`src/rtl/axis_arb_pkg.sv`:
```
// axis_arb_pkg: shared state encoding, source ids and sizing helper for the FIFO write arbiter
package axis_arb_pkg;
  typedef enum logic {ST_IDLE = 1'b0, ST_XFER = 1'b1} state_t;
  localparam logic SRC0 = 1'b0;
  localparam logic SRC1 = 1'b1;
  function automatic int clog2_beats(input int n);
    return $clog2(n) + 1;
  endfunction
endpackage

```
`src/rtl/rr_arb2.sv`:
```
// rr_arb2: combinational two-requester round-robin picker; ties go to the source not served last
module rr_arb2 (
  input  logic [1:0] req,
  input  logic       last_served,
  output logic       gnt_valid,
  output logic       gnt_id
);
  assign gnt_valid = |req;
  assign gnt_id    = &req ? ~last_served : req[1];
endmodule

```
`src/rtl/axis_fifo_wr_arbiter.sv`:
```
// axis_fifo_wr_arbiter: packet-level round-robin sharing of one FIFO write port between two AXI-Stream sources
module axis_fifo_wr_arbiter
  import axis_arb_pkg::*;
#(
  parameter int WIDTH     = 8,
  parameter int MAX_BEATS = 16,
  parameter int CNT_W     = 16
) (
  input  logic             clk,
  input  logic             rst,
  input  logic [WIDTH-1:0] s0_tdata,
  input  logic             s0_tvalid,
  input  logic             s0_tlast,
  output logic             s0_tready,
  input  logic [WIDTH-1:0] s1_tdata,
  input  logic             s1_tvalid,
  input  logic             s1_tlast,
  output logic             s1_tready,
  input  logic             fifo_full,
  output logic             fifo_wr_en,
  output logic [WIDTH-1:0] fifo_din,
  output logic             fifo_din_last,
  output logic             grant_id,
  output logic             busy,
  output logic [CNT_W-1:0] pkt_cnt0,
  output logic [CNT_W-1:0] pkt_cnt1,
  output logic [1:0]       ovl_err
);
  localparam int BW = clog2_beats(MAX_BEATS);
  state_t           r_state;
  logic             r_grant;
  logic             r_last_served;
  logic [BW-1:0]    r_beat_cnt;
  logic [CNT_W-1:0] r_pkt_cnt0;
  logic [CNT_W-1:0] r_pkt_cnt1;
  logic [1:0]       r_ovl;
  logic             w_gnt_valid;
  logic             w_gnt_id;
  logic             w_xfer;
  logic             w_rdy;
  logic             w_valid;
  logic             w_last;
  logic             w_forced;
  logic             w_din_last;
  logic             w_wr;
  rr_arb2 u_arb (
    .req        ({s1_tvalid, s0_tvalid}),
    .last_served(r_last_served),
    .gnt_valid  (w_gnt_valid),
    .gnt_id     (w_gnt_id)
  );
  always_comb begin
    w_xfer     = r_state == ST_XFER;
    w_rdy      = w_xfer & ~fifo_full;
    w_valid    = r_grant ? s1_tvalid : s0_tvalid;
    w_last     = r_grant ? s1_tlast : s0_tlast;
    w_forced   = r_beat_cnt == BW'(MAX_BEATS - 1);
    w_din_last = w_xfer & (w_last | w_forced);
    w_wr       = w_rdy & w_valid;
  end
  assign s0_tready     = w_rdy & (r_grant == SRC0);
  assign s1_tready     = w_rdy & (r_grant == SRC1);
  assign fifo_wr_en    = w_wr;
  assign fifo_din      = w_xfer ? (r_grant ? s1_tdata : s0_tdata) : '0;
  assign fifo_din_last = w_din_last;
  assign grant_id      = r_grant;
  assign busy          = w_xfer;
  assign pkt_cnt0      = r_pkt_cnt0;
  assign pkt_cnt1      = r_pkt_cnt1;
  assign ovl_err       = r_ovl;
  // last_served resets to SRC1 so source 0 wins the first tie
  always_ff @(posedge clk or posedge rst) begin
    if (rst) begin
      r_state       <= ST_IDLE;
      r_grant       <= SRC0;
      r_last_served <= SRC1;
      r_beat_cnt    <= '0;
      r_pkt_cnt0    <= '0;
      r_pkt_cnt1    <= '0;
      r_ovl         <= '0;
    end else if (r_state == ST_IDLE) begin
      if (w_gnt_valid) begin
        r_state    <= ST_XFER;
        r_grant    <= w_gnt_id;
        r_beat_cnt <= '0;
      end
    end else if (w_wr) begin
      r_beat_cnt <= r_beat_cnt + BW'(1);
      if (w_din_last) begin
        r_state       <= ST_IDLE;
        r_last_served <= r_grant;
        if (r_grant == SRC1) r_pkt_cnt1 <= r_pkt_cnt1 + CNT_W'(1);
        else r_pkt_cnt0 <= r_pkt_cnt0 + CNT_W'(1);
        if (!w_last) r_ovl[r_grant] <= 1'b1;
      end
    end
  end
endmodule
```
`config.mk`:
```
export PLATFORM = ihp-sg13g2
export DESIGN_NAME = axis_fifo_wr_arbiter
export DESIGN_NICKNAME = d
export VERILOG_FILES = /design/src/rtl/axis_arb_pkg.sv /design/src/rtl/rr_arb2.sv /design/src/rtl/axis_fifo_wr_arbiter.sv
export SDC_FILE = /design/constraint.sdc
export NUM_CORES = 1
export LEC_CHECK = 0
export ABC_AREA = 1
export BUFFER_PORTS_ARGS = -buffer_cell sg13g2_buf_4
export CAP_MARGIN = 20
export CORE_MARGIN = 25
export CORE_UTILIZATION = 25
export DETAILED_ROUTE_END_ITERATION = 8
export GPL_ROUTABILITY_DRIVEN = 0
export SLEW_MARGIN = 20
export SYNTH_ARGS = -nofsm -noshare
export SYNTH_HDL_FRONTEND = slang
export SYNTH_SLANG_ARGS = --single-unit
```
`constraint.sdc`:
```
create_clock -name clk -period 1.64 [get_ports clk]
set_input_delay 0.164 -clock clk [delete_from_list [all_inputs] [get_ports clk]]
set_output_delay 0.164 -clock clk [all_outputs]
set_load 0.02 [all_outputs]
```
# Word level (Yosys, flattened, before mapping)
# Index checks and enable logic that the tools add are counted.
# word_totals
register_bits	42
inputBits	23
# op_classes
addsub	3
magnitude_cmp	2
eq_ne	2
muxes	14
bitwise	12
n_reduce_logical	10
# op_table
op	count
$add A16 B1 Y16 const B	2
$mux W8	2
$mux W5	3
$reduce_and A4 Y1	3
$mux W1	8
$reduce_and A2 Y1	3
$add A5 B1 Y5 const B	1
$and A1 B1 Y1	5
$eq A5 B4 Y1 const B	1
$not A1 Y1	5
$reduce_and A3 Y1	1
$lt A1 B2 Y1 const B	1
$ne A2 B2 Y1 const B	1
$or A2 B2 Y2	1
$reduce_bool A2 Y1	1
$reduce_or A2 Y1	1
$demux W1 S1	1
$ge A1 B1 Y1 const B	1
$logic_and A1 B1 Y1	1
$or A1 B1 Y1	1

# Depth between registers and ports, before layout
# Gate-level depths: netlist (run 1).
# depth
depth_word	6
depth_mapped	13
mapped_depth_nobuf	12

# Hierarchy
# Synthesis (run 1) repeated with hierarchy kept, for this count alone.
# unflattened
hier_cells	223
hier_area_um2	3744.9
# by_module_without_submodules
module	n_inst	cells_each	area_each_um2	seq_area_each_um2
axis_fifo_wr_arbiter	1	220	3710.4	2057.5
rr_arb2	1	3	34.5	0.0

# Least setup slack after synthesis (run 1)
# Ideal clock, no wire load.
# synth_timing
path_type	reg2reg
from	reg r_state, in the netlist busy
to	reg r_pkt_cnt1[6], in the netlist pkt_cnt1[6]
setup_ps	125
arrival_ps	1459
path_slack_ps	56
path_stages_with_launch	13
path_buffers	0
path_cell_list	dfrbpq_1 -> inv_1 -> nor3_1 -> nand2_1 -> nand2_2 -> inv_4 -> a21oi_2 -> nand2_2 -> inv_4 -> nand2_2 -> nor2_2 -> nand2_1 -> xnor2_1
# synth_between
elab_chain_len	3
elab_cells_between_ends	4
cone_classes	bitwise: 3; reduce/logical: 1
# synth_lines
element	line	rtl
start: declaration	axis_fifo_wr_arbiter.sv:30	state_t r_state;
start signal: assignment	axis_fifo_wr_arbiter.sv:74	r_state <= ST_IDLE;
start signal: assignment	axis_fifo_wr_arbiter.sv:83	r_state <= ST_XFER;
start signal: assignment	axis_fifo_wr_arbiter.sv:90	r_state <= ST_IDLE;
$and A1 B1 Y1	axis_fifo_wr_arbiter.sv:54	w_rdy = w_xfer & ~fifo_full;
$and A1 B1 Y1	axis_fifo_wr_arbiter.sv:59	w_wr = w_rdy & w_valid;
net fifo_wr_en	axis_fifo_wr_arbiter.sv:20	output logic fifo_wr_en,
$reduce_and A4 Y1 (no line)	--	
end signal: assignment	axis_fifo_wr_arbiter.sv:92	if (r_grant == SRC1) r_pkt_cnt1 <= r_pkt_cnt1 + CNT_W'(1);
end: declaration	axis_fifo_wr_arbiter.sv:35	logic [CNT_W-1:0] r_pkt_cnt1;
# The timed path passes the listed nets, and every way through them passes these cells.
# A chain may end at the register's enable or synchronous reset.

# Final worst setup path (run 1)
# layout_timing
from	reg r_state, in the netlist busy
to	out fifo_din[5]
# layout_between
elab_chain_len	1
# layout_lines
element	line	rtl
$mux W8	axis_fifo_wr_arbiter.sv:64	assign fifo_din = w_xfer ? (r_grant ? s1_tdata : s0_tdata) : '0;
end: declaration	axis_fifo_wr_arbiter.sv:21	output logic [WIDTH-1:0] fifo_din,
# No other way between the ends.

==> flow_metrics.tcl, run 1 <==
set metrics [dict create \
    outcome "complete, no violations" \
    final_cell_mix "80 x buf_4, 46 x inv_1, 42 x dfrbpq_1, 36 x nand2_1" \
    wl_metal2_mm 4.97 \
    fanout_violations 0 \
    clock_latency_ps 230 \
    cts_tree "done" \
    period_minus_slack_ps 1430 \
    skew_ps 5.30 \
    r2r.worst_path.cells 9 \
    ctsHoldBuffers 0 \
    final_common_cell "buf_4" \
    r2r-end "pkt_cnt0[14]" \
    ios 71 \
    drv_slew 0 \
    setup_violations 0 \
    clock_path_buffers 2 \
    cpPeakStageDelay_ps 260 \
    clk_pin_slew_ps 50 \
    nets 346 \
    grt.total_usage_pct 3.93 \
    worst-endpoint-arrival_ps 1260 \
    well_tap_count 0 \
    crit_chain "inv_1 > buf_1 > nor2_1 > nand2_1 > o21ai_1 > buf_4" \
    grt_overflow 0 \
    die_x_um 172 \
    slew-limit-headroom_pct 88.1 \
    fillerInstances 921 \
    avgSynthCellArea_um2 16.2 \
    die_h_um 172 \
    metal4WireLength_um 27 \
    first_iter_violations 90 \
    syn_to_final_growth_pct 34.5 \
    hpwl_mm 6.73 \
    cts.htree.levels 3 \
    grt_max_degree 9 \
    hold_violations 0 \
    yosys.area.top_type "dfrbpq_1" \
    synth_nets 253 \
    rsz0062_at_grt "no" \
    fin_crit_sh_pct 86.9 \
    final_antenna_net_count 0 \
    worstSetupPathType "reg2out" \
    max_freq_mhz 701 \
    holdWs_ps 83.3 \
    hp-start "s1_tlast" \
    cp_max_fo 8 \
    finalWirelength_mm 8.24 \
    rr_startpoint "pkt_cnt0[0]" \
    grt_pass1_vias 1776 \
    crit_required_ps 1480 \
    synthesis.area_um2 3730 \
    core_area_um2 14200 \
    drtPass1Iterations 4 \
    port_buffers 70 \
    hp-class "in2reg" \
    cpMaxStageDelayCell "dfrbpq_1" \
    ir_worst_vdd_mv 12.9 \
    end_kind "output pin" \
    grt_pass1_wl_mm 12.4 \
    tns_ps 0 \
    hold_end "ovl_err[1]" \
    synth_seq_cells 42 \
    ys_types 21 \
    dieArea_um2 29600 \
    drive_gt1_share_pct 30.6 \
    num_vias 1673 \
    p_per_area_nw_per_um2 601 \
    dr_wl_metal3_mm 3.25 \
    drv_cap 0 \
    worst_pin_slew_ps 298 \
    ff2ff_setup_slack_ps 230 \
    synth_top_area_share_pct 55.2 \
    cts_sinks 42 \
    cts_buffers 9 \
    netlist_top_cells_area "dfrbpq_1 55%, xnor2_1 7.4%, nand2_1 7.2%" \
    seq_area_frac_synth_pct 55.2 \
    row_count 31 \
    start_util_pct 26.2 \
    cts-root-buf "buf_4" \
    hold_depth 2 \
    viasPerCell 5.12 \
    grt_antenna_before_repair 0 \
    avgRoutedWirePerCell_um 25.2 \
    n_antenna_cell 0 \
    synth_warnings 1 \
    crit_path_start_kind "flip-flop" \
    power.leakage_nw 605 \
    synthCells 230 \
    drcViolationCount 0 \
]
## per-layer routing
layer	vias to the layer above	GRT usage (%)	share of wire [%]
Metal1	939	-	-
Metal2	727	10.7	60
Metal3	7	5.61	39
Metal4	0	0	0.33
Metal5	-	0	0
## worst max-delay path by stage
stage	start	end	slack [ps]	cells past startpoint
floorplan	busy	pkt_cnt1[6]	60	12
global placement	pkt_cnt1[0]	pkt_cnt1[14]	180	9
detailed placement	busy	pkt_cnt0[14]	100	12
CTS	busy	pkt_cnt0[14]	80	12
global route	busy	pkt_cnt0[14]	40	11
finish	busy	fifo_din[5]	210	6
## synthesized netlist by cell type
library cell,number
nor3_1,7
buf_4,1
nor2_2,4
a21oi_1,7
inv_1,40
nor2_1,13
nor3_2,2
o21ai_1,19
inv_2,1
xor2_1,6
nand4_1,3
nand2b_1,4
nand3_1,12
nand2_2,5
xnor2_1,19
nor2b_1,4
a21oi_2,1
dfrbpq_1,42
buf_8,1
nand2_1,37
inv_4,2
## critical path, delay by kind of cell, from the launching register on
kind | cells | cell delay, ps
AOI/OAI and AO/OA | 1 | 70
and+or+nand+nor | 2 | 370
buffers and inverters | 3 | 350
DFF | 1 | 260
## power by group
group          switching [mW]  total [mW]  internal (mW)
Combinational           0.484       0.875          0.391
Clock                   0.243       0.456          0.213
Sequential             0.0978        1.68           1.58
## area by class of cell
type | instances | area [um^2] | share of cell area (%)
Inverter | 43 | 247 | 4.92
Clock buffer | 9 | 131 | 2.61
Clock inverter | 6 | 32.7 | 0.651
Sequential cell | 42 | 2060 | 41.0
Timing Repair Buffer | 84 | 1140 | 22.8
Multi-Input combinational cell | 143 | 1400 | 28.0
## state kept, by name (all words and copies together) (netlist names)
name / flops
pkt_cnt0: 16
busy: 1
ovl_err: 2
pkt_cnt1: 16
grant_id: 1
r_beat_cnt: 5
r_last_served: 1
## logic make-up (layout without fill, tap and decap cells)
| kind of cell | Yosys count | count (layout) | synth area share (%) |
|---|---|---|---|
| and+or+nand+nor | 91 | 91 | 20.7 |
| buffers and inverters | 45 | 142 | 7.64 |
| DFF | 42 | 42 | 55.2 |
| AOI/OAI and AO/OA | 27 | 27 | 6.72 |
| xor gates and xnor gates | 25 | 25 | 9.74 |
## per-stage QoR
step                      cell area, um^2  std cells  util (%)  total power, mW  setup slack (ps)
after detailed placement             4790        309      33.7             2.57               102
after CTS                            4960        324      34.8             3.04              82.8
after floorplan                      3730        230         -             2.14              56.5
final                                5010        327      35.2             3.01               214
after global placement               4790        309      33.7             2.56               185
after global routing                 5010        327      35.2             3.18              39.7
## repair_timing
action / CTS / global route
gates resized for setup: 0 / 4
endpoints found under the setup margin: 0 / 14
setup buffers: 0 / 3
Note: power is estimated with default switching activity, not from simulation.
==> run 2, diff against run 1 <==
Clock period 1.64 ns to 1.65 ns, I/O delays scaled along.
==> flow_metrics.tcl, run 2 (synthesis results as in run 1) <==
set metrics [dict create \
    outcome "complete, no violations" \
    highest_layer "Metal4" \
    die_h_um 172 \
    final_common_cell "buf_4" \
    drtPass1Iterations 4 \
    nets 351 \
    fanout_violations 0 \
    wl_metal2_mm 5.06 \
    p_per_area_nw_per_um2 593 \
    p_int_mw 2.18 \
    cts_buffers 9 \
    final_cell_mix "80 x buf_4, 46 x inv_1, 42 x dfrbpq_1, 36 x nand2_1" \
    period_minus_slack_ps 1470 \
    syn_to_final_growth_pct 35.3 \
    drcViolationCount 0 \
    skew_ps 4.29 \
    port_buffers 70 \
    combPwrFrac_pct 29.3 \
    worstSetupPathType "reg2reg" \
    metal4WireLength_um 47 \
    ff2ff_setup_slack_ps 180 \
    ctsHoldBuffers 0 \
    max_freq_mhz 680 \
    fin_crit_sh_pct 89.1 \
    clock_path_buffers 2 \
    final_antenna_net_count 0 \
    dr_wl_metal3_mm 3.29 \
    slew-limit-headroom_pct 87.4 \
    fillerInstances 941 \
    r2r-end "pkt_cnt0[14]" \
    dieArea_um2 29600 \
    rsz0062_at_grt "no" \
    cts-root-buf "buf_4" \
    hold_violations 0 \
    regArea_um2 2060 \
    power_switching_mw 0.815 \
    cp_max_fo 4 \
    clk_pin_slew_ps 40 \
    cts.htree.levels 3 \
    dp_cells 312 \
    seq_power_share_pct 55.8 \
    p_sw_share_pct 27.2 \
    multi_input_area_um2 1400 \
    grt_max_degree 9 \
    row_count 31 \
    pwr-share-clk_pct 14.9 \
    ios 71 \
    grt_antenna_before_repair 0 \
    ir_worst_vdd_mv 9.10 \
    r2r.worst_path.cells 9 \
    drive_gt1_share_pct 29.8 \
    die_x_um 172 \
    worst_pin_slew_ps 316 \
    start_util_pct 26.2 \
    cts_tree "done" \
    crit_required_ps 1760 \
    grt_overflow 0 \
    end_kind "flip-flop" \
    cts_sinks 42 \
    drv_slew 0 \
    holdWs_ps 91.0 \
    final_util_pct 35.4 \
    hold_end "ovl_err[1]" \
    worst-endpoint-arrival_ps 1580 \
    drv_cap 0 \
    hold_depth 2 \
    crit_path_start_kind "flip-flop" \
    clock_latency_ps 230 \
    grt_pass1_vias 1803 \
    tns_ps 0 \
    hp-start "s1_tlast" \
    grt.total_usage_pct 3.98 \
    power.leakage_nw 601 \
    viasPerCell 5.11 \
    finalWirelength_mm 8.40 \
    core_area_um2 14200 \
    final_cells 332 \
    grt_pass1_wl_mm 12.7 \
    hpwl_mm 6.95 \
    n_antenna_cell 0 \
    setup_violations 0 \
    avgRoutedWirePerCell_um 25.3 \
    well_tap_count 0 \
    num_vias 1697 \
    first_iter_violations 73 \
    hp-class "in2reg" \
    rr_startpoint "pkt_cnt0[0]" \
]
## run 2: changes by cell type in the layout (fill, tap and decap cells not counted), sizes merged
| cell | before | now |
|---|---|---|
| buf | 93 | 98 |
## run 2: layout make-up
type / count / area share [%]
flip-flops and latches: 42 / 40.8
multi-input cells: 143 / 27.7
repair buffers: 89 / 23.3
inverters: 43 / 4.89
clock buffers: 9 / 2.59
clock inverters: 6 / 0.647
## run 2: worst max path at each step
stage / to / from
after global placement: pkt_cnt1[14] / pkt_cnt1[0]
after floorplan: pkt_cnt1[6] / busy
after CTS: pkt_cnt1[15] / pkt_cnt1[0]
final: pkt_cnt0[14] / pkt_cnt0[0]
after detailed placement: pkt_cnt1[15] / busy
after global routing: pkt_cnt0[15] / pkt_cnt0[0]
## run 2: power by group through the flow
stage	Sequential (mW)	Clock, mW	Combinational [mW]
after floorplan	1.73	0	0.397
after global placement	1.69	0	0.861
after detailed placement	1.69	0	0.874
after CTS	1.67	0.467	0.883
after global routing	1.69	0.504	0.963
final	1.67	0.446	0.877
## run 2: critical path, stage by stage (launching register included)
cell and delay, ps:
dfrbpq_1 220, nand2_1 80, nor2_1 140, nand4_1 230, nor3_1 190, nand3_1 190
nor2_2 120, nand3_1 90, nand2_1 40, nand2_1 40
## run 2: what timing repair did
| item | 4_1_cts | 5_1_grt |
|---|---|---|
| setup buffers | 0 | 5 |
| hold endpoints to repair | 0 | 0 |
| gates resized for setup | 0 | 3 |
| endpoints found under the setup margin | 0 | 5 |
## run 2: metrics by stage
stage	setup slack (ps)	power [mW]	cell area (um^2)
floorplan	66.5	2.13	3730
global placement	198	2.55	4810
detailed placement	153	2.57	4810
CTS	152	3.02	4980
global route	8.99	3.16	5040
finish	179	2.99	5040
## run 2: layer usage
metal	GRT usage [%]	vias up
Metal1	-	949
Metal2	10.9	734
Metal3	5.61	14
Metal4	0	0
Metal5	0	-
==> run 3, diff against run 2 <==
Settings changed: CORE_UTILIZATION 25 to 30.
==> flow_metrics.tcl, run 3 (synthesis results as in run 1) <==
set metrics [dict create \
    p_per_area_nw_per_um2 597 \
    final_antenna_net_count 0 \
    dp_cells 310 \
    cpLargestDelayFamily "simple AND/OR/NAND/NOR gates" \
    grt_overflow 0 \
    core_area_um2 12200 \
    clock_path_buffers 2 \
    crit_chain "inv_1 > nor3_1 > nand2_1 > nand2_2 > inv_4 > a21oi_2 > nand2_1 > buf_2 > inv_2 > nand2b_1 > nor2b_1 > xor2_1" \
    row_count 29 \
    drtPass1Iterations 4 \
    cts_buffers 9 \
    final_area_um2 4970 \
    r2r.worst_path.cells 12 \
    grt_pass1_wl_mm 12.0 \
    well_tap_count 0 \
    nets 344 \
    port_buffers 70 \
    r2r-end "pkt_cnt0[3]" \
    slew-limit-headroom_pct 88.1 \
    hp-class "in2reg" \
    cts-root-buf "buf_4" \
    drcViolationCount 0 \
    clk_pin_slew_ps 50 \
    cpMaxStageDelayCell "dfrbpq_1" \
    worst_pin_slew_ps 299 \
    clock_latency_ps 230 \
    num_vias 1649 \
    ios 71 \
    worst-endpoint-arrival_ps 1580 \
    dpl_cell_area_um2 4790 \
    n_antenna_cell 0 \
    ir_worst_vdd_mv 4.79 \
    power_mw 2.97 \
    syn_to_final_growth_pct 33.4 \
    tns_ps 0 \
    cp.depth 12 \
    end_kind "flip-flop" \
    dieArea_um2 26100 \
    grt_antenna_before_repair 0 \
    worst-path-buf-inv 4 \
    rr_startpoint "busy" \
    crit_top_cell "nand2_1" \
    drive_gt1_share_pct 30.2 \
    die_x_um 161 \
    start_util_pct 30.7 \
    setup_violations 0 \
    cts_tree "done" \
    outcome "complete, no violations" \
    ctsHoldBuffers 0 \
    first_iter_violations 85 \
    grt_pass1_vias 1783 \
    avgRoutedWirePerCell_um 24.2 \
    cts_sinks 42 \
    final_common_cell "buf_4" \
    finalWirelength_mm 7.87 \
    worstSetupPathType "reg2reg" \
    drv_cap 0 \
    ff2ff_setup_slack_ps 170 \
    drv_slew 0 \
    hpwl_mm 6.53 \
    period_minus_slack_ps 1480 \
    cts.htree.levels 3 \
    fin_crit_sh_pct 89.5 \
    skew_ps 5.10 \
    final_cells 325 \
    post-place-ws_ps 119 \
    crit_required_ps 1760 \
    max_freq_mhz 677 \
    crit_path_start_kind "flip-flop" \
    cpPeakStageDelay_ps 250 \
    final_cell_mix "79 x buf_4, 46 x inv_1, 42 x dfrbpq_1, 37 x nand2_1" \
    grt_max_degree 9 \
    viasPerCell 5.07 \
    grt.total_usage_pct 4.20 \
    cp_max_fo 8 \
    power.leakage_nw 476 \
    fanout_violations 0 \
    startpoint "busy" \
    hold_violations 0 \
    finalWorstSetupSlack_ps 173 \
    endpoint "pkt_cnt0[3]" \
    die_h_um 161 \
    rsz0062_at_grt "no" \
]
==> run 3: routing by layer <==
layer   part of all wire (%)  track usage (%)  up-vias  routed length, um
Metal1                     -                -      931                  -
Metal5                     0                0        -                  0
Metal2                    48             9.13      704               3770
Metal4                  0.86                0        0                 68
Metal3                    51             7.78       14               4040
==> run 3: metrics by stage <==
step | hold WS [ps] | util [%]
CTS | 88.3 | 40.8
floorplan | 247 | -
global route | 73.8 | 40.9
finish | 95.8 | 40.9
global placement | 281 | 39.4
detailed placement | 281 | 39.4
==> run 3: where the power goes <==
part	internal [mW]	switching, mW
Combinational	0.379	0.462
Sequential	1.57	0.0981
Clock	0.211	0.241
Total	2.17	0.801
==> run 3: area by class of cell <==
type                    instances  area (um^2)
repair buffers                 82         1110
flip-flops and latches         42         2060
clock inverters                 6         32.7
multi-input cells             143         1400
fillers                       779         7180
inverters                      43          247
clock buffers                   9          131
==> run 3: how the worst min path moves through the flow <==
stage | start | end | slack (ps) | cells after the start
floorplan | s0_tlast | ovl_err[0] | 250 | 1
global placement | ovl_err[0] | ovl_err[0] | 280 | 2
detailed placement | ovl_err[0] | ovl_err[0] | 280 | 2
CTS | s1_tlast | ovl_err[1] | 90 | 2
global route | s1_tlast | ovl_err[1] | 70 | 2
finish | s1_tlast | ovl_err[1] | 100 | 2
==> run 3: timing repair <==
item	in CTS	in global routing
setup endpoints to repair	0	4
resized for setup	0	3
setup buffers	0	0
